**config.mk**
```make
export PLATFORM = asap7
export DESIGN_NAME = thermostat_display_scheduler
export DESIGN_NICKNAME = d
export VERILOG_FILES = /design/src/rtl/thermostat_display_scheduler.sv
export SDC_FILE = /design/constraint.sdc
export NUM_CORES = 1
export LEC_CHECK = 0
export BUFFER_PORTS_ARGS = -buffer_cell BUFx4_ASAP7_75t_R
export CAP_MARGIN = 5
export CORE_MARGIN = 1
export CORE_UTILIZATION = 61
export CORNER = TC
export DETAILED_ROUTE_END_ITERATION = 6
export PLACE_DENSITY = 0.87
export SKIP_LAST_GASP = 1
export SLEW_MARGIN = 25
export SYNTH_ARGS = -nofsm -noshare
export SYNTH_HDL_FRONTEND = slang
export SYNTH_SLANG_ARGS = --single-unit
```
**constraint.sdc**
```tcl
# times in ps, capacitances in fF
create_clock -name clk -period 770 [get_ports clk]
set_input_delay 192.5 -clock clk [delete_from_list [all_inputs] [get_ports clk]]
set_output_delay 192.5 -clock clk [all_outputs]
set_load 2 [all_outputs]
```
**src/rtl/thermostat_display_scheduler.sv**
```systemverilog
// thermostat_display_scheduler
//
// Sits between the thermostat packet deserializer and the shared
// binary-to-BCD converter that feeds the seven-segment display.
//   * Validates each completed packet (preamble + constant field) and loads
//     accepted room/set/state values into a shadow buffer.
//   * Rotates room -> set -> state through the converter with a start/done
//     handshake, holding each field on the display for a dwell period.
//   * Blanks the display once packets stop arriving and counts rejects.
//
// Ports:
//   clk, rst_n        clock (rising edge) and asynchronous active-low reset
//   frame_full        one-cycle pulse, packet fields below are complete
//   preamble/constant packet check fields (32 bit each)
//   room_temp/set_temp/state  packet payload (16/16/8 bit)
//   bcd_binary        value presented to the converter (held while busy)
//   bcd_start         one-cycle conversion request
//   bcd_done          one-cycle conversion completion from the converter
//   field_sel         field being shown: 0 room, 1 set, 2 state
//   display_blank     display should be blank
//   frame_valid       shadow buffer holds a non-stale accepted packet
//   error_count       rejected packets, saturating at 255
module thermostat_display_scheduler #(
  parameter logic [31:0] PREAMBLE_VALUE = 32'h0000_0000,
  parameter logic [31:0] CONSTANT_VALUE = 32'h0000_0000,
  parameter int unsigned DWELL_CYCLES   = 32'd1_000_000,
  parameter int unsigned STALE_CYCLES   = 32'd50_000_000
) (
  input  logic        clk,
  input  logic        rst_n,
  input  logic        frame_full,
  input  logic [31:0] preamble,
  input  logic [31:0] constant,
  input  logic [15:0] room_temp,
  input  logic [15:0] set_temp,
  input  logic [7:0]  state,
  output logic [15:0] bcd_binary,
  output logic        bcd_start,
  input  logic        bcd_done,
  output logic [1:0]  field_sel,
  output logic        display_blank,
  output logic        frame_valid,
  output logic [7:0]  error_count
);

  // Dwell counter must be able to hold DWELL_CYCLES itself; the stale
  // counter never exceeds STALE_CYCLES-1.
  localparam int unsigned DW = $clog2(DWELL_CYCLES + 32'd1);
  localparam int unsigned SW = $clog2(STALE_CYCLES);
  localparam logic [DW-1:0] DWELL_LAST = DW'(DWELL_CYCLES);
  localparam logic [DW-1:0] DWELL_ONE  = DW'(1'b1);
  localparam logic [SW-1:0] STALE_LAST = SW'(STALE_CYCLES - 32'd1);
  localparam logic [SW-1:0] STALE_ONE  = SW'(1'b1);

  typedef enum logic [1:0] {
    ST_IDLE  = 2'd0,
    ST_START = 2'd1,
    ST_BUSY  = 2'd2,
    ST_DWELL = 2'd3
  } fsm_state_t;

  // Shadow field selected for conversion; the state byte is zero-extended.
  function automatic logic [15:0] field_value(
    input logic [1:0]  sel,
    input logic [15:0] room,
    input logic [15:0] setp,
    input logic [7:0]  st
  );
    logic [15:0] v;
    case (sel)
      2'd0:    v = room;
      2'd1:    v = setp;
      2'd2:    v = {8'h00, st};
      default: v = 16'h0000;
    endcase
    return v;
  endfunction

  fsm_state_t  fsm_r, fsm_nxt_s;
  logic [15:0] room_r, set_r;
  logic [7:0]  state_r;
  logic [SW-1:0] stale_cnt_r, stale_cnt_nxt_s;
  logic [DW-1:0] dwell_cnt_r, dwell_cnt_nxt_s;
  logic        restart_r, restart_nxt_s, restart_clr_s;
  logic        accept_s, reject_s, stale_hit_s, frame_valid_nxt_s;
  logic [7:0]  error_count_nxt_s;
  logic [1:0]  field_sel_nxt_s;
  logic [15:0] bcd_binary_nxt_s;
  logic        bcd_start_nxt_s, blank_fsm_s, display_blank_nxt_s;

  assign accept_s    = frame_full & (preamble == PREAMBLE_VALUE) & (constant == CONSTANT_VALUE);
  assign reject_s    = frame_full & ~accept_s;
  assign stale_hit_s = frame_valid & (stale_cnt_r == STALE_LAST);

  // Packet acceptance, staleness and restart bookkeeping. An accept on the
  // expiry cycle takes priority so the buffer never goes stale under it.
  always_comb begin
    frame_valid_nxt_s = frame_valid;
    stale_cnt_nxt_s   = stale_cnt_r;
    restart_nxt_s     = restart_r;
    error_count_nxt_s = error_count;
    if (accept_s) begin
      frame_valid_nxt_s = 1'b1;
      stale_cnt_nxt_s   = {SW{1'b0}};
      restart_nxt_s     = 1'b1;
    end else if (stale_hit_s) begin
      frame_valid_nxt_s = 1'b0;
      stale_cnt_nxt_s   = {SW{1'b0}};
      restart_nxt_s     = 1'b0;
    end else begin
      if (frame_valid) begin
        stale_cnt_nxt_s = stale_cnt_r + STALE_ONE;
      end else begin
        stale_cnt_nxt_s = stale_cnt_r;
      end
      if (restart_clr_s) begin
        restart_nxt_s = 1'b0;
      end else begin
        restart_nxt_s = restart_r;
      end
    end
    if (reject_s && (error_count != 8'hFF)) begin
      error_count_nxt_s = error_count + 8'd1;
    end else begin
      error_count_nxt_s = error_count;
    end
  end

  // Display rotation FSM: next state and next values of all registered outputs.
  always_comb begin
    fsm_nxt_s        = fsm_r;
    field_sel_nxt_s  = field_sel;
    bcd_binary_nxt_s = bcd_binary;
    bcd_start_nxt_s  = 1'b0;
    blank_fsm_s      = display_blank;
    dwell_cnt_nxt_s  = dwell_cnt_r;
    restart_clr_s    = 1'b0;
    case (fsm_r)
      ST_IDLE: begin
        blank_fsm_s = 1'b1;
        if (frame_valid) begin
          fsm_nxt_s        = ST_START;
          field_sel_nxt_s  = 2'd0;
          restart_clr_s    = 1'b1;
          bcd_start_nxt_s  = 1'b1;
          bcd_binary_nxt_s = field_value(2'd0, room_r, set_r, state_r);
        end else begin
          fsm_nxt_s = ST_IDLE;
        end
      end
      ST_START: begin
        fsm_nxt_s = ST_BUSY;
      end
      ST_BUSY: begin
        // The handshake always completes; a stale buffer only changes
        // where we go once the converter answers.
        if (bcd_done) begin
          if (frame_valid_nxt_s) begin
            fsm_nxt_s       = ST_DWELL;
            dwell_cnt_nxt_s = {DW{1'b0}};
            blank_fsm_s     = 1'b0;
          end else begin
            fsm_nxt_s = ST_IDLE;
          end
        end else begin
          fsm_nxt_s = ST_BUSY;
        end
      end
      ST_DWELL: begin
        if (dwell_cnt_r == DWELL_LAST) begin
          if (!frame_valid_nxt_s) begin
            fsm_nxt_s = ST_IDLE;
          end else begin
            if (restart_r) begin
              field_sel_nxt_s = 2'd0;
              restart_clr_s   = 1'b1;
            end else begin
              case (field_sel)
                2'd0:    field_sel_nxt_s = 2'd1;
                2'd1:    field_sel_nxt_s = 2'd2;
                default: field_sel_nxt_s = 2'd0;
              endcase
            end
            fsm_nxt_s        = ST_START;
            bcd_start_nxt_s  = 1'b1;
            bcd_binary_nxt_s = field_value(field_sel_nxt_s, room_r, set_r, state_r);
          end
        end else begin
          dwell_cnt_nxt_s = dwell_cnt_r + DWELL_ONE;
        end
      end
      default: begin
        fsm_nxt_s = ST_IDLE;
      end
    endcase
  end

  // Losing the buffer blanks the display immediately, whatever the FSM does.
  assign display_blank_nxt_s = blank_fsm_s | ~frame_valid_nxt_s;

  // Packet-side registers: shadow buffer, validity, stale timer, error count.
  always_ff @(posedge clk or negedge rst_n) begin
    if (!rst_n) begin
      room_r      <= 16'h0000;
      set_r       <= 16'h0000;
      state_r     <= 8'h00;
      frame_valid <= 1'b0;
      stale_cnt_r <= {SW{1'b0}};
      restart_r   <= 1'b0;
      error_count <= 8'h00;
    end else begin
      if (accept_s) begin
        room_r  <= room_temp;
        set_r   <= set_temp;
        state_r <= state;
      end
      frame_valid <= frame_valid_nxt_s;
      stale_cnt_r <= stale_cnt_nxt_s;
      restart_r   <= restart_nxt_s;
      error_count <= error_count_nxt_s;
    end
  end

  // FSM state and registered converter/display outputs.
  always_ff @(posedge clk or negedge rst_n) begin
    if (!rst_n) begin
      fsm_r         <= ST_IDLE;
      dwell_cnt_r   <= {DW{1'b0}};
      field_sel     <= 2'd0;
      bcd_binary    <= 16'h0000;
      bcd_start     <= 1'b0;
      display_blank <= 1'b1;
    end else begin
      fsm_r         <= fsm_nxt_s;
      dwell_cnt_r   <= dwell_cnt_nxt_s;
      field_sel     <= field_sel_nxt_s;
      bcd_binary    <= bcd_binary_nxt_s;
      bcd_start     <= bcd_start_nxt_s;
      display_blank <= display_blank_nxt_s;
    end
  end

endmodule
```
# Word level (Yosys, flattened, before mapping)
# Index checks and enable logic that the tools add are counted.
dict set report classes {
  bitwise_logic 7
  addsub 3
  n_reduce_logical 12
  mux 43
  eq_ne 15
}
# operator n
set ops {}
lappend ops {{two-way mux 26 bit} 3}
lappend ops {{zero test 32 bit} 2}
lappend ops {{two-way mux 20 bit} 3}
lappend ops {{two-way mux 16 bit} 3}
lappend ops {{case mux 16 bit (3 select lines)} 1}
lappend ops {{case mux 20 bit (2 select lines)} 1}
lappend ops {{case mux 16 bit (2 select lines)} 1}
lappend ops {{adder 26 x 1 -> 26 bit, second input constant} 1}
lappend ops {{equality test 26 bit, second input constant} 1}
lappend ops {{adder 20 x 1 -> 20 bit, second input constant} 1}
lappend ops {{equality test 20 bit, second input constant} 1}
lappend ops {{two-way mux 2 bit} 10}
lappend ops {{two-way mux 1 bit} 15}
lappend ops {{!= test 2 bit, second input constant} 6}
lappend ops {{adder 8 x 1 -> 8 bit, second input constant} 1}
lappend ops {{!= test 8 bit, second input constant} 1}
lappend ops {{case mux 2 bit (2 select lines)} 2}
lappend ops {{case mux 2 bit (4 select lines)} 1}
lappend ops {{AND reduction 4 bit} 2}
lappend ops {{equality test 2 x 1 -> 1 bit, second input constant} 3}
lappend ops {{equality test 2 bit, second input constant} 3}
lappend ops {{zero test 2 bit} 3}
lappend ops {{case mux 1 bit (2 select lines)} 3}
lappend ops {{nonzero test 3 bit} 2}
lappend ops {{5 further kinds} 10}
dict set report word_totals {
  reg_bits 118
  in_bits 108
  out_inout_bits 29
  elab_cells 93
}

# Depth between registers and ports, before layout
# Gate-level depths: netlist of run 1.
dict set report depth {
  ltp_word 12
  mapped_depth 10
  depth_no_buf 8
}

# Worst setup path after synthesis of run 1
# No wires, ideal clock.
dict set report synth_path {
  kind {input port to flip-flop}
  start {in constant[29]}
  end {reg field_sel[1]}
  stages 9
  path_slack_ps 269.4
  path_buffers 2
  arrival_time_ps 472.6
  required_time_ps 742.0
  path_cell_list {OR4x1 OR5x1 OR4x1 OR4x1 AO21x1 BUFx3 BUFx3 AO21x1 OAI21x1}
}
dict set report synth_between {
  elab_chain_cells 5
}
# item line
set synth_rtl {}
lappend synth_rtl {{from (decl)} 33} ;# input logic [31:0] constant,
lappend synth_rtl {{zero test 32 bit} 91} ;# assign accept_s = frame_full & (preamble == PREAMBLE_VALUE) & (constant == CONSTANT_VALUE);
lappend synth_rtl {{AND 1 bit} 91}
lappend synth_rtl {{two-way mux 1 bit} 102} ;# if (accept_s) begin
lappend synth_rtl {{!= test 2 bit (no source line)} -}
lappend synth_rtl {{AND reduction 4 bit (no source line)} -}
lappend synth_rtl {{to (signal assigned)} 236} ;# field_sel <= field_sel_nxt_s;
lappend synth_rtl {{to (decl)} 40} ;# output logic [1:0] field_sel,
# No other way between the ends.
# A chain may end at the register's enable or synchronous reset.

# Final worst setup path of run 1
dict set report layout_path {
  start {in constant[29]}
  end {reg set_r[2]}
}
dict set report layout_between {
  elab_chain_cells 2
}
# item line
set layout_rtl {}
lappend layout_rtl {{zero test 32 bit} 91}
lappend layout_rtl {{AND 1 bit} 91}
lappend layout_rtl {{to (signal assigned)} 214} ;# set_r <= set_temp;
lappend layout_rtl {{to (decl)} 80} ;# logic [15:0] room_r, set_r;
# No other way between the ends.

==> results.py, run 1 <==
metrics = {
    "cts": {
        "cts_resized": 0,
        "cts_max_path_buffers": 2,
        "cts_tree": "done",
        "clkSinkCount": 118,
        "clk_pin_slew_ps": 15,
        "cts_hold_buf": 0,
        "clk_latency_ps": 85,
        "root_buffer": "BUFx4",
        "cts-htree-levels": 4,
        "post-cts-setup-buffer-count": 0,
        "numCtsBuffers": 17,
    },
    "setup_path": {
        "timing.critical_path.from": "constant[29]",
        "r2r_start": "frame_valid",
        "required_ps": 831,
        "setup.worst_path.end": "set_r[2]",
        "critPathArrivalTime_ps": 583,
        "end_kind": "flop",
        "crit_fanout": 81,
        "r2r_end": "bcd_binary[12]",
        "worstSetupPathType": "input port to flop",
        "r2r_cells": 7,
        "crit_path_start_kind": "input port",
        "rrSetupSlack_ps": 273,
    },
    "logic_synthesis": {
        "synth.top_cells.by_area": "DFFASRHQNx1, OA21x2, NAND2x1, AO21x1, OR4x1",
        "synth_area_sq_um": 94.8,
        "async_flop_share_pct": 100,
        "synth-seq-cells": 118,
        "synth.distinct_cells": 33,
        "synth_top_area_share_pct": 47.2,
        "syn_area_per_cell_sq_um": 0.146,
        "synth_warnings": 1,
        "ys.flop_type": "DFFASRHQNx1",
        "ys_seq_area_share_pct": 47.2,
        "syn_inst": 648,
        "yosysTopAreaCell": "DFFASRHQNx1",
    },
    "pwr": {
        "combinationalPowerShare_pct": 18.0,
        "switching_power_uw": 145,
        "total_leakage_power_nw": 103,
        "internal_power_uw": 322,
        "power_density_mw_per_mm2": 3900,
        "swShare_pct": 31.1,
        "seqPwrFrac_pct": 39.0,
        "p_clk_share_pct": 43.0,
        "ir_drop_mv": 1.83,
    },
    "floorplan": {
        "row_count": 45,
        "dieWidth_microns": 14.5,
        "start_util_pct": 62.9,
        "core_region_area_sq_um": 151,
        "num_io_pins": 137,
        "die_h_microns": 14.5,
        "design.die.area_sq_um": 209,
    },
    "grt": {
        "grt_pass1_wl_mm": 3.24,
        "overflow": 0,
        "grt.total_usage_pct": 11.9,
        "grt_max_degree": 119,
        "grt_pass1_vias": 6841,
    },
    "timing": {
        "slew_violations": 41,
        "finalSetupViolCount": 0,
        "tightest_slew_ps": 351,
        "clock.fmax_mhz": 1910,
        "rsz0062_at_grt": "no",
        "timing.final.crit_share_pct": 67.9,
        "fin_worst_skew_ps": 6.17,
        "slew_headroom_pct": -9.59,
        "min_period_ps": 523,
        "setup-tns-final_ps": 0,
        "finalHoldWorstSlack_ps": 60.3,
        "hold_violations": 0,
    },
    "placed_design": {
        "io_buffer_count": 136,
        "dpl.cell_count": 960,
        "gp_congestion": 0.651,
        "hpwlAfterDp_mm": 1.47,
    },
    "routing": {
        "drtIter0Drc": 202,
        "vias_per_cell": 7.29,
        "vias": 7227,
        "drc_errors": 0,
        "ant_nets": 0,
        "routedWlPerCell_microns": 2.01,
        "firstDrtPassIters": 4,
        "wl_mm": 2.00,
    },
    "outcome": {
        "outcome": "complete, but fails checks",
        "violations": "slew limit",
    },
    "final_layout": {
        "final_cells": 992,
        "final_nets": 997,
        "final_layout_size_suffix_gt1_share_pct": 34.5,
        "mostFrequentLayoutCells": "BUFx4, DFFASRHQNx1, TIEHIx1",
        "layout.cells.most_common": "BUFx4",
        "area.growth.synth_to_final_pct": 26.2,
        "insertedDiodeCount": 0,
    },
    "flow_run": {
        "maxCapViolations": 0,
    },
    "worst_hold_path": {
        "hold_class": "flop to flop",
    },
}
==> critical path, cell delays in order <==
cell and delay (ps):
BUFx4 23, OR4x1 37, OR5x1 49, OR4x1 39, OR4x1 42, BUFx3 37, BUFx6f 43, NAND2x1 40
OA21x2 28
==> flip-flops by register name, indices dropped and copies added (netlist names) <==
register / flops
stale_cnt_r: 26
dwell_cnt_r: 20
bcd_binary: 16
room_r: 16
set_r: 16
error_count: 8
state_r: 8
field_sel: 2
fsm_r: 2
bcd_start: 1
display_blank: 1
frame_valid: 1
restart_r: 1
==> stage by stage <==
stage	area [sq um]	power [mW]	setup slack, ps	util [%]
floorplan	100	0.236	269	-
global placement	114	0.266	195	75.5
detailed placement	114	0.268	187	75.5
CTS	120	0.467	261	79.3
global route	120	0.479	243	79.3
finish	120	0.467	247	79.3
==> per-layer routing <==
metal  GRT usage [%]  up-vias  wire length, microns
M1                 -     2662                     -
M2              26.4     3899                   664
M3              23.4      549                   994
M4              4.04      117                   211
M5              4.62        0                   127
M6                 0        0                     0
M7                 0        -                     0
==> cell families after synthesis <==
logic type	after synthesis	share of synthesized area [%]
buffers and inverters	86	5.50
flip-flops	118	47.2
AO/OA/AOI/OAI	176	19.9
AND/OR/NAND/NOR	255	25.4
other	1	0.0461
XOR/XNOR	12	2.03
==> cells in the mapped netlist (3+ instances only) <==
cell type    number
DFFASRHQNx1     118
OA21x2           68
NAND2x1          56
INVx1            51
AO21x1           42
OR4x1            36
AND3x1           33
AND2x2           32
OAI21x1          26
OR3x1            23
BUFx2            21
AOI21x1          20
OR5x1            20
NOR2x1           16
OR2x2            16
AND4x1           14
XNOR2x2           9
BUFx3             8
OA211x2           6
AND5x1            4
AO221x1           4
AO22x1            4
BUFx6f            4
NOR3x1            3
XOR2x2            3
==> power groups by stage <==
stage | registers (mW) | clock network (mW) | logic [mW]
after floorplan | 0.178 | 0 | 0.0579
after global placement | 0.184 | 0 | 0.0822
after detailed placement | 0.185 | 0 | 0.0837
after CTS | 0.181 | 0.201 | 0.0839
after global routing | 0.183 | 0.209 | 0.0879
final | 0.182 | 0.201 | 0.0840
==> worst min path at each step <==
stage                       startpoint      endpoint  depth (start not counted)
final                     field_sel[1]  field_sel[1]                          1
after global routing      field_sel[1]  field_sel[1]                          1
after CTS                 field_sel[1]  field_sel[1]                          1
after detailed placement  field_sel[1]  field_sel[1]                          1
after global placement    field_sel[1]  field_sel[1]                          1
after floorplan           field_sel[1]  field_sel[1]                          1
==> layout make-up <==
type,count,area (sq um)
inverter,52,2.29
tie,118,5.16
fill,703,31.2
clock buffer,19,3.75
clock inverter,13,2.00
sequential,118,44.7
tap,90,2.62
multi-input combinational,443,44.8
timing repair buffer,139,14.3
(Power assumes the default switching activity.)
==> inputs of run 2 (changes only) <==
ABC_AREA = 1   (was not set)
CORE_UTILIZATION = 58   (was 61)
PLACE_DENSITY = 0.83   (was 0.87)
clock period = 505 ps   (was 770 ps; I/O delays follow)
==> run 2 against run 1 <==
Via count is 7.2% higher. The run now ends clean. Critical path depth is 2 higher. Sequential share of layout area is 4.3 points lower.
==> results.py, run 2 <==
metrics = {
    "setup_path": {
        "end_kind": "flop",
        "worstSetupPathType": "flop to flop",
        "rrSetupSlack_ps": 124,
        "crit_path_start_kind": "flop",
        "critPathArrivalTime_ps": 442,
        "r2r_start": "frame_valid",
        "worstPathCellList": "INVx5, AND3x1, NAND2x1, NOR2x1, AOI21x1, AOI21x1, NOR2x1, NOR2x2, BUFx6f, NAND2x1, OAI21x1",
        "required_ps": 566,
        "timing.critical_path.from": "frame_valid",
        "r2r_end": "bcd_binary[1]",
        "r2r_cells": 11,
        "slowest_delay_ps": 99,
        "setup.worst_path.end": "bcd_binary[1]",
        "slowest_stage": "DFFASRHQNx1",
        "crit_fanout": 17,
    },
    "pwr": {
        "combinationalPowerShare_pct": 16.1,
        "switching_power_uw": 166,
        "swShare_pct": 27.5,
        "internal_power_uw": 438,
        "seqPwrFrac_pct": 34.9,
        "total_leakage_power_nw": 115,
        "p_clk_share_pct": 49.1,
        "ir_drop_mv": 1.94,
        "power_density_mw_per_mm2": 4470,
    },
    "final_layout": {
        "largest_registers": "stale_cnt_r x26, dwell_cnt_r x20",
        "fillers": 950,
        "final_area_sq_um": 135,
        "fin_util_pct": 73.3,
        "largest_reg_flops": 26,
        "regMostFlops": "stale_cnt_r",
        "area.growth.synth_to_final_pct": 24.1,
        "final_nets": 1185,
        "final_cells": 1188,
        "final_layout_size_suffix_gt1_share_pct": 24.7,
        "insertedDiodeCount": 0,
        "mostFrequentLayoutCells": "BUFx4, NOR2x1, DFFASRHQNx1, TIEHIx1, INVx1",
        "layout.cells.most_common": "BUFx4",
    },
    "grt": {
        "grt.total_usage_pct": 10.4,
        "grt_max_degree": 73,
        "overflow": 0,
        "grt_pass1_wl_mm": 3.40,
        "grt_pass1_vias": 7326,
    },
    "timing": {
        "slew_violations": 0,
        "timing.final.crit_share_pct": 75.5,
        "setup-tns-final_ps": 0,
        "fin_worst_skew_ps": 7.18,
        "slew_headroom_pct": 60.8,
        "finalSetupViolCount": 0,
        "rsz0062_at_grt": "no",
        "tightest_slew_ps": 125,
        "min_period_ps": 381,
        "clock.fmax_mhz": 2620,
        "finalHoldWorstSlack_ps": 51.8,
        "hold_violations": 0,
    },
    "placed_design": {
        "place_area_sq_um": 130,
        "dpl.cell_count": 1157,
        "io_buffer_count": 136,
        "gp_congestion": 0.566,
        "hpwlAfterDp_mm": 1.59,
    },
    "outcome": {
        "outcome": "finished clean",
    },
    "logic_synthesis": {
        "syn_area_per_cell_sq_um": 0.133,
        "ys_seq_area_share_pct": 41.1,
        "synth.most_common_cell": "NOR2x1",
        "synth_area_sq_um": 109,
        "synth_warnings": 1,
        "synth_top_area_share_pct": 41.1,
        "async_flop_share_pct": 100,
        "yosysTopAreaCell": "DFFASRHQNx1",
        "synth-seq-cells": 118,
        "yosys-top-cells-count": "NOR2x1, DFFASRHQNx1, INVx1",
        "syn_inst": 818,
        "ys.flop_type": "DFFASRHQNx1",
        "synth.top_cells.by_area": "DFFASRHQNx1, NOR2x1, NAND2x1, OAI21x1, AO21x1",
        "synth.distinct_cells": 35,
    },
    "routing": {
        "wl_mm": 2.01,
        "ant_nets": 0,
        "wl_m2_microns": 742,
        "vias_per_cell": 6.52,
        "vias": 7745,
        "drtIter0Drc": 197,
        "routedWlPerCell_microns": 1.70,
        "firstDrtPassIters": 4,
        "drc_errors": 0,
        "dr_wl_m4_microns": 274,
        "routed-wl-m3_microns": 941,
    },
    "worst_hold_path": {
        "hold_class": "input port to asynchronous set/reset pin",
    },
    "floorplan": {
        "row_count": 50,
        "num_io_pins": 137,
        "start_util_pct": 59.1,
        "design.die.area_sq_um": 247,
        "die_h_microns": 15.7,
        "core_region_area_sq_um": 184,
        "dieWidth_microns": 15.7,
    },
    "cts": {
        "post-cts-setup-buffer-count": 0,
        "cts_tree": "done",
        "numCtsBuffers": 17,
        "cts_hold_buf": 0,
        "root_buffer": "BUFx4",
        "clk_pin_slew_ps": 14,
        "clkSinkCount": 118,
        "cts_resized": 0,
        "cts-htree-levels": 4,
        "clk_latency_ps": 85,
        "cts_max_path_buffers": 2,
    },
    "flow_run": {
        "maxCapViolations": 0,
    },
}
[run 2: cell count changes after synthesis, moves of 9 or more]
cell / change
AND3x1: +9
AOI22x1: +9
AO21x1: +16
OAI21x1: +34
INVx1: +61
XOR2x2: +11
NAND2x2: +12
NAND2x1: +32
OR5x1: -18
OR4x1: -28
NOR2x1: +117
OA21x2: -52
OR2x2: -13
NAND3x1: +15
[run 2: critical path, delay by kind of cell, from the launching register on]
| kind | cells | cell delay, ps |
|---|---|---|
| flops | 1 | 99 |
| compound gates | 3 | 57 |
| simple gates | 6 | 126 |
| buf+inv | 2 | 66 |
[run 2: cell families (layout without fill, tap and decap cells)]
logic type	after synthesis	in the layout	synth area share [%]
xor gates and xnor gates	15	15	2.21
and+or+nand+nor	375	375	33.0
AOI/OAI and AO/OA	169	169	16.9
buffers and inverters	140	293	6.77
DFF	118	118	41.1
other	1	118	0.0402
[run 2: worst min-delay path by stage]
| stage | to | cells past startpoint | from | slack, ps |
|---|---|---|---|---|
| after detailed placement | dwell_cnt_r[14] | 1 | dwell_cnt_r[14] | 57 |
| final | stale_cnt_r[15] | 1 | rst_n | 52 |
| after floorplan | error_count[7] | 1 | error_count[7] | 54 |
| after global routing | stale_cnt_r[15] | 1 | rst_n | 49 |
| after global placement | dwell_cnt_r[14] | 1 | dwell_cnt_r[14] | 56 |
| after CTS | dwell_cnt_r[14] | 1 | dwell_cnt_r[14] | 56 |
[run 2: power groups by stage]
| stage | logic, mW | registers, mW | clock network, mW |
|---|---|---|---|
| after detailed placement | 0.0963 | 0.215 | 0 |
| final | 0.0972 | 0.211 | 0.297 |
| after global placement | 0.0954 | 0.215 | 0 |
| after floorplan | 0.0476 | 0.214 | 0 |
| after global routing | 0.102 | 0.211 | 0.309 |
| after CTS | 0.0964 | 0.211 | 0.299 |
[run 2: cell type report]
| cell class | count | area (sq um) | share of cell area (%) |
|---|---|---|---|
| tap | 100 | 2.92 | 2.16 |
| inverter | 115 | 5.12 | 3.79 |
| sequential | 118 | 44.7 | 33.1 |
| multi-input combinational | 559 | 56.8 | 42.0 |
| timing repair buffer | 148 | 15.5 | 11.5 |
| clock inverter | 6 | 0.496 | 0.367 |
| tie | 118 | 5.16 | 3.82 |
| clock buffer | 24 | 4.45 | 3.29 |
[run 2: routing by layer]
layer	vias up	share of wire, %	GRT usage (%)
M4	67	14	4.81
M5	0	2.8	2.58
M7	-	0	0
M6	0	0	0
M3	503	47	19.5
M2	4130	37	24.5
M1	3045	-	-
[run 2: metrics by stage]
step	power [mW]	setup WS, ps
after floorplan	0.262	123
after global placement	0.310	79.5
after detailed placement	0.311	74.3
after CTS	0.606	127
after global routing	0.622	111
final	0.605	124
==> inputs of run 3 (changes only) <==
CORE_UTILIZATION = 52   (was 58)
PLACE_DENSITY = 0.78   (was 0.83)
clock period = 330 ps   (was 505 ps; I/O delays follow)
==> run 3 against run 2 <==
Worst setup slack got worse by 110 ps. Worst hold slack lost 34 ps. Clock power increased by 50%. Core utilization fell by 4.7 points. Clock skew up 1.5 ps. Power up 53%. Count of clock-buffer cells in the layout unchanged. Cell area increased by 4.6%. Global-route usage fell by 0.18 points. Sequential share of layout area is 1.5 points lower. Sequential power grew 53%. Register-to-register slack worse by 110 ps. Largest cell class unchanged.
==> results.py, run 3 (synthesis results as in run 2) <==
metrics = {
    "routing": {
        "dr_wl_m4_microns": 282,
        "drc_errors": 0,
        "drtIter0Drc": 139,
        "wl_m2_microns": 781,
        "routed-wl-m3_mm": 1.02,
        "vias": 8087,
        "firstDrtPassIters": 4,
        "ant_nets": 0,
        "routedWlPerCell_microns": 1.71,
        "vias_per_cell": 6.43,
        "wl_mm": 2.15,
    },
    "placed_design": {
        "io_buffer_count": 136,
        "gp_congestion": 0.558,
        "post-place-ws_ps": -14.6,
        "dpl.cell_count": 1228,
        "hpwlAfterDp_mm": 1.71,
        "place_area_sq_um": 137,
    },
    "grt": {
        "grt_pass1_wl_mm": 3.61,
        "grt_max_degree": 45,
        "grt.total_usage_pct": 10.2,
        "overflow": 0,
        "grt_pass1_vias": 7764,
    },
    "timing": {
        "tightest_slew_ps": 116,
        "hold_violations": 0,
        "timing.final.crit_share_pct": 96.3,
        "clock.fmax_mhz": 3150,
        "min_period_ps": 318,
        "setup-tns-final_ps": 0,
        "finalSetupViolCount": 0,
        "fin_worst_skew_ps": 8.70,
        "postLayoutSetupSlackWorst_ps": 12.1,
        "slew_headroom_pct": 63.7,
        "finalHoldWorstSlack_ps": 17.8,
        "slew_violations": 0,
        "rsz0062_at_grt": "no",
    },
    "final_layout": {
        "fin_util_pct": 68.5,
        "largest_reg_flops": 26,
        "final_layout_size_suffix_gt1_share_pct": 29.3,
        "layout.cells.most_common": "BUFx4",
        "final_area_sq_um": 141,
        "final_nets": 1249,
        "mostFrequentLayoutCells": "BUFx4, NOR2x1, DFFASRHQNx1, TIEHIx1, INVx1",
        "area.growth.synth_to_final_pct": 29.8,
        "final_cells": 1258,
        "largest_registers": "stale_cnt_r x26, dwell_cnt_r x20",
        "regMostFlops": "stale_cnt_r",
        "insertedDiodeCount": 0,
    },
    "floorplan": {
        "dieWidth_microns": 16.5,
        "row_count": 53,
        "die_h_microns": 16.5,
        "num_io_pins": 137,
        "start_util_pct": 52.8,
        "design.die.area_sq_um": 271,
        "core_region_area_sq_um": 206,
    },
    "cts": {
        "cts_resized": 0,
        "numCtsBuffers": 17,
        "cts_tree": "done",
        "cts-htree-levels": 4,
        "clk_pin_slew_ps": 14,
        "root_buffer": "BUFx4",
        "post-cts-setup-buffer-count": 0,
        "clkSinkCount": 118,
        "clk_latency_ps": 86,
        "cts_hold_buf": 0,
        "cts_max_path_buffers": 2,
    },
    "setup_path": {
        "slowest_delay_ps": 71,
        "cpMostUsedCell": "NOR2x1",
        "worstSetupPathType": "flop to flop",
        "worstPathCellList": "NOR2x1, NAND2x1, OR2x2, NOR2x1, AOI21x1, AOI21x1, NOR2x1, NOR2x2, BUFx6f, INVx2, OAI21x1",
        "rrSetupSlack_ps": 12,
        "r2r_end": "restart_r",
        "end_kind": "flop",
        "r2r_start": "stale_cnt_r[13]",
        "crit_path_start_kind": "flop",
        "slowest_stage": "DFFASRHQNx1",
        "crit_fanout": 13,
        "cp_num_buf_inv": 2,
        "critPathTopFamily": "simple AND/OR/NAND/NOR gates",
        "r2r_cells": 11,
        "required_ps": 392,
        "critPathArrivalTime_ps": 380,
        "worst-path-stages": 11,
    },
    "flow_run": {
        "maxCapViolations": 0,
    },
    "pwr": {
        "p_clk_share_pct": 48.3,
        "ir_drop_mv": 3.17,
        "total_leakage_power_nw": 127,
        "total_power_uw": 923,
        "seqPwrFrac_pct": 35.0,
        "power_density_mw_per_mm2": 6530,
        "internal_power_uw": 664,
        "swShare_pct": 28.1,
        "switching_power_uw": 259,
        "combinationalPowerShare_pct": 16.7,
    },
    "worst_hold_path": {
        "hold_class": "input port to asynchronous set/reset pin",
    },
    "outcome": {
        "outcome": "finished clean",
    },
}
[run 3: cell count changes in the layout (fill, tap and decap cells not counted), sizes merged]
cell,previous run,this run
BUF,172,236
[run 3: power groups by stage]
stage / clock network, mW / logic [mW] / registers [mW]
6_report: 0.446 / 0.154 / 0.323
5_1_grt: 0.463 / 0.162 / 0.324
4_1_cts: 0.449 / 0.155 / 0.323
3_5_place_dp: 0 / 0.155 / 0.329
3_3_place_gp: 0 / 0.153 / 0.329
2_1_floorplan: 0 / 0.0730 / 0.328
[run 3: how the worst max path moves through the flow]
| stage | startpoint | endpoint | slack, ps |
|---|---|---|---|
| 5_1_grt | dwell_cnt_r[0] | dwell_cnt_r[16] | 1 |
| 6_report | stale_cnt_r[13] | restart_r | 12 |
| 3_3_place_gp | frame_full | bcd_binary[10] | -11 |
| 4_1_cts | dwell_cnt_r[0] | dwell_cnt_r[16] | 15 |
| 2_1_floorplan | frame_full | field_sel[1] | 0.07 |
| 3_5_place_dp | frame_full | bcd_binary[1] | -15 |
[run 3: final cells by class]
type / count / area, sq um
clock buffers: 24 / 4.27
fillers: 1076 / 64.9
well taps: 106 / 3.09
inverters: 115 / 5.13
repair buffers: 212 / 21.3
multi-input cells: 559 / 57.1
tie cells: 118 / 5.16
clock inverters: 6 / 0.510
flip-flops and latches: 118 / 44.7
[run 3: per-layer routing]
metal	share of wire [%]	vias to the layer above	global-route usage, %
M1	-	3171	-
M2	36	4358	23.4
M3	48	485	19.8
M4	13	73	4.37
M5	3.1	0	2.84
M6	0	0	0
M7	0	-	0
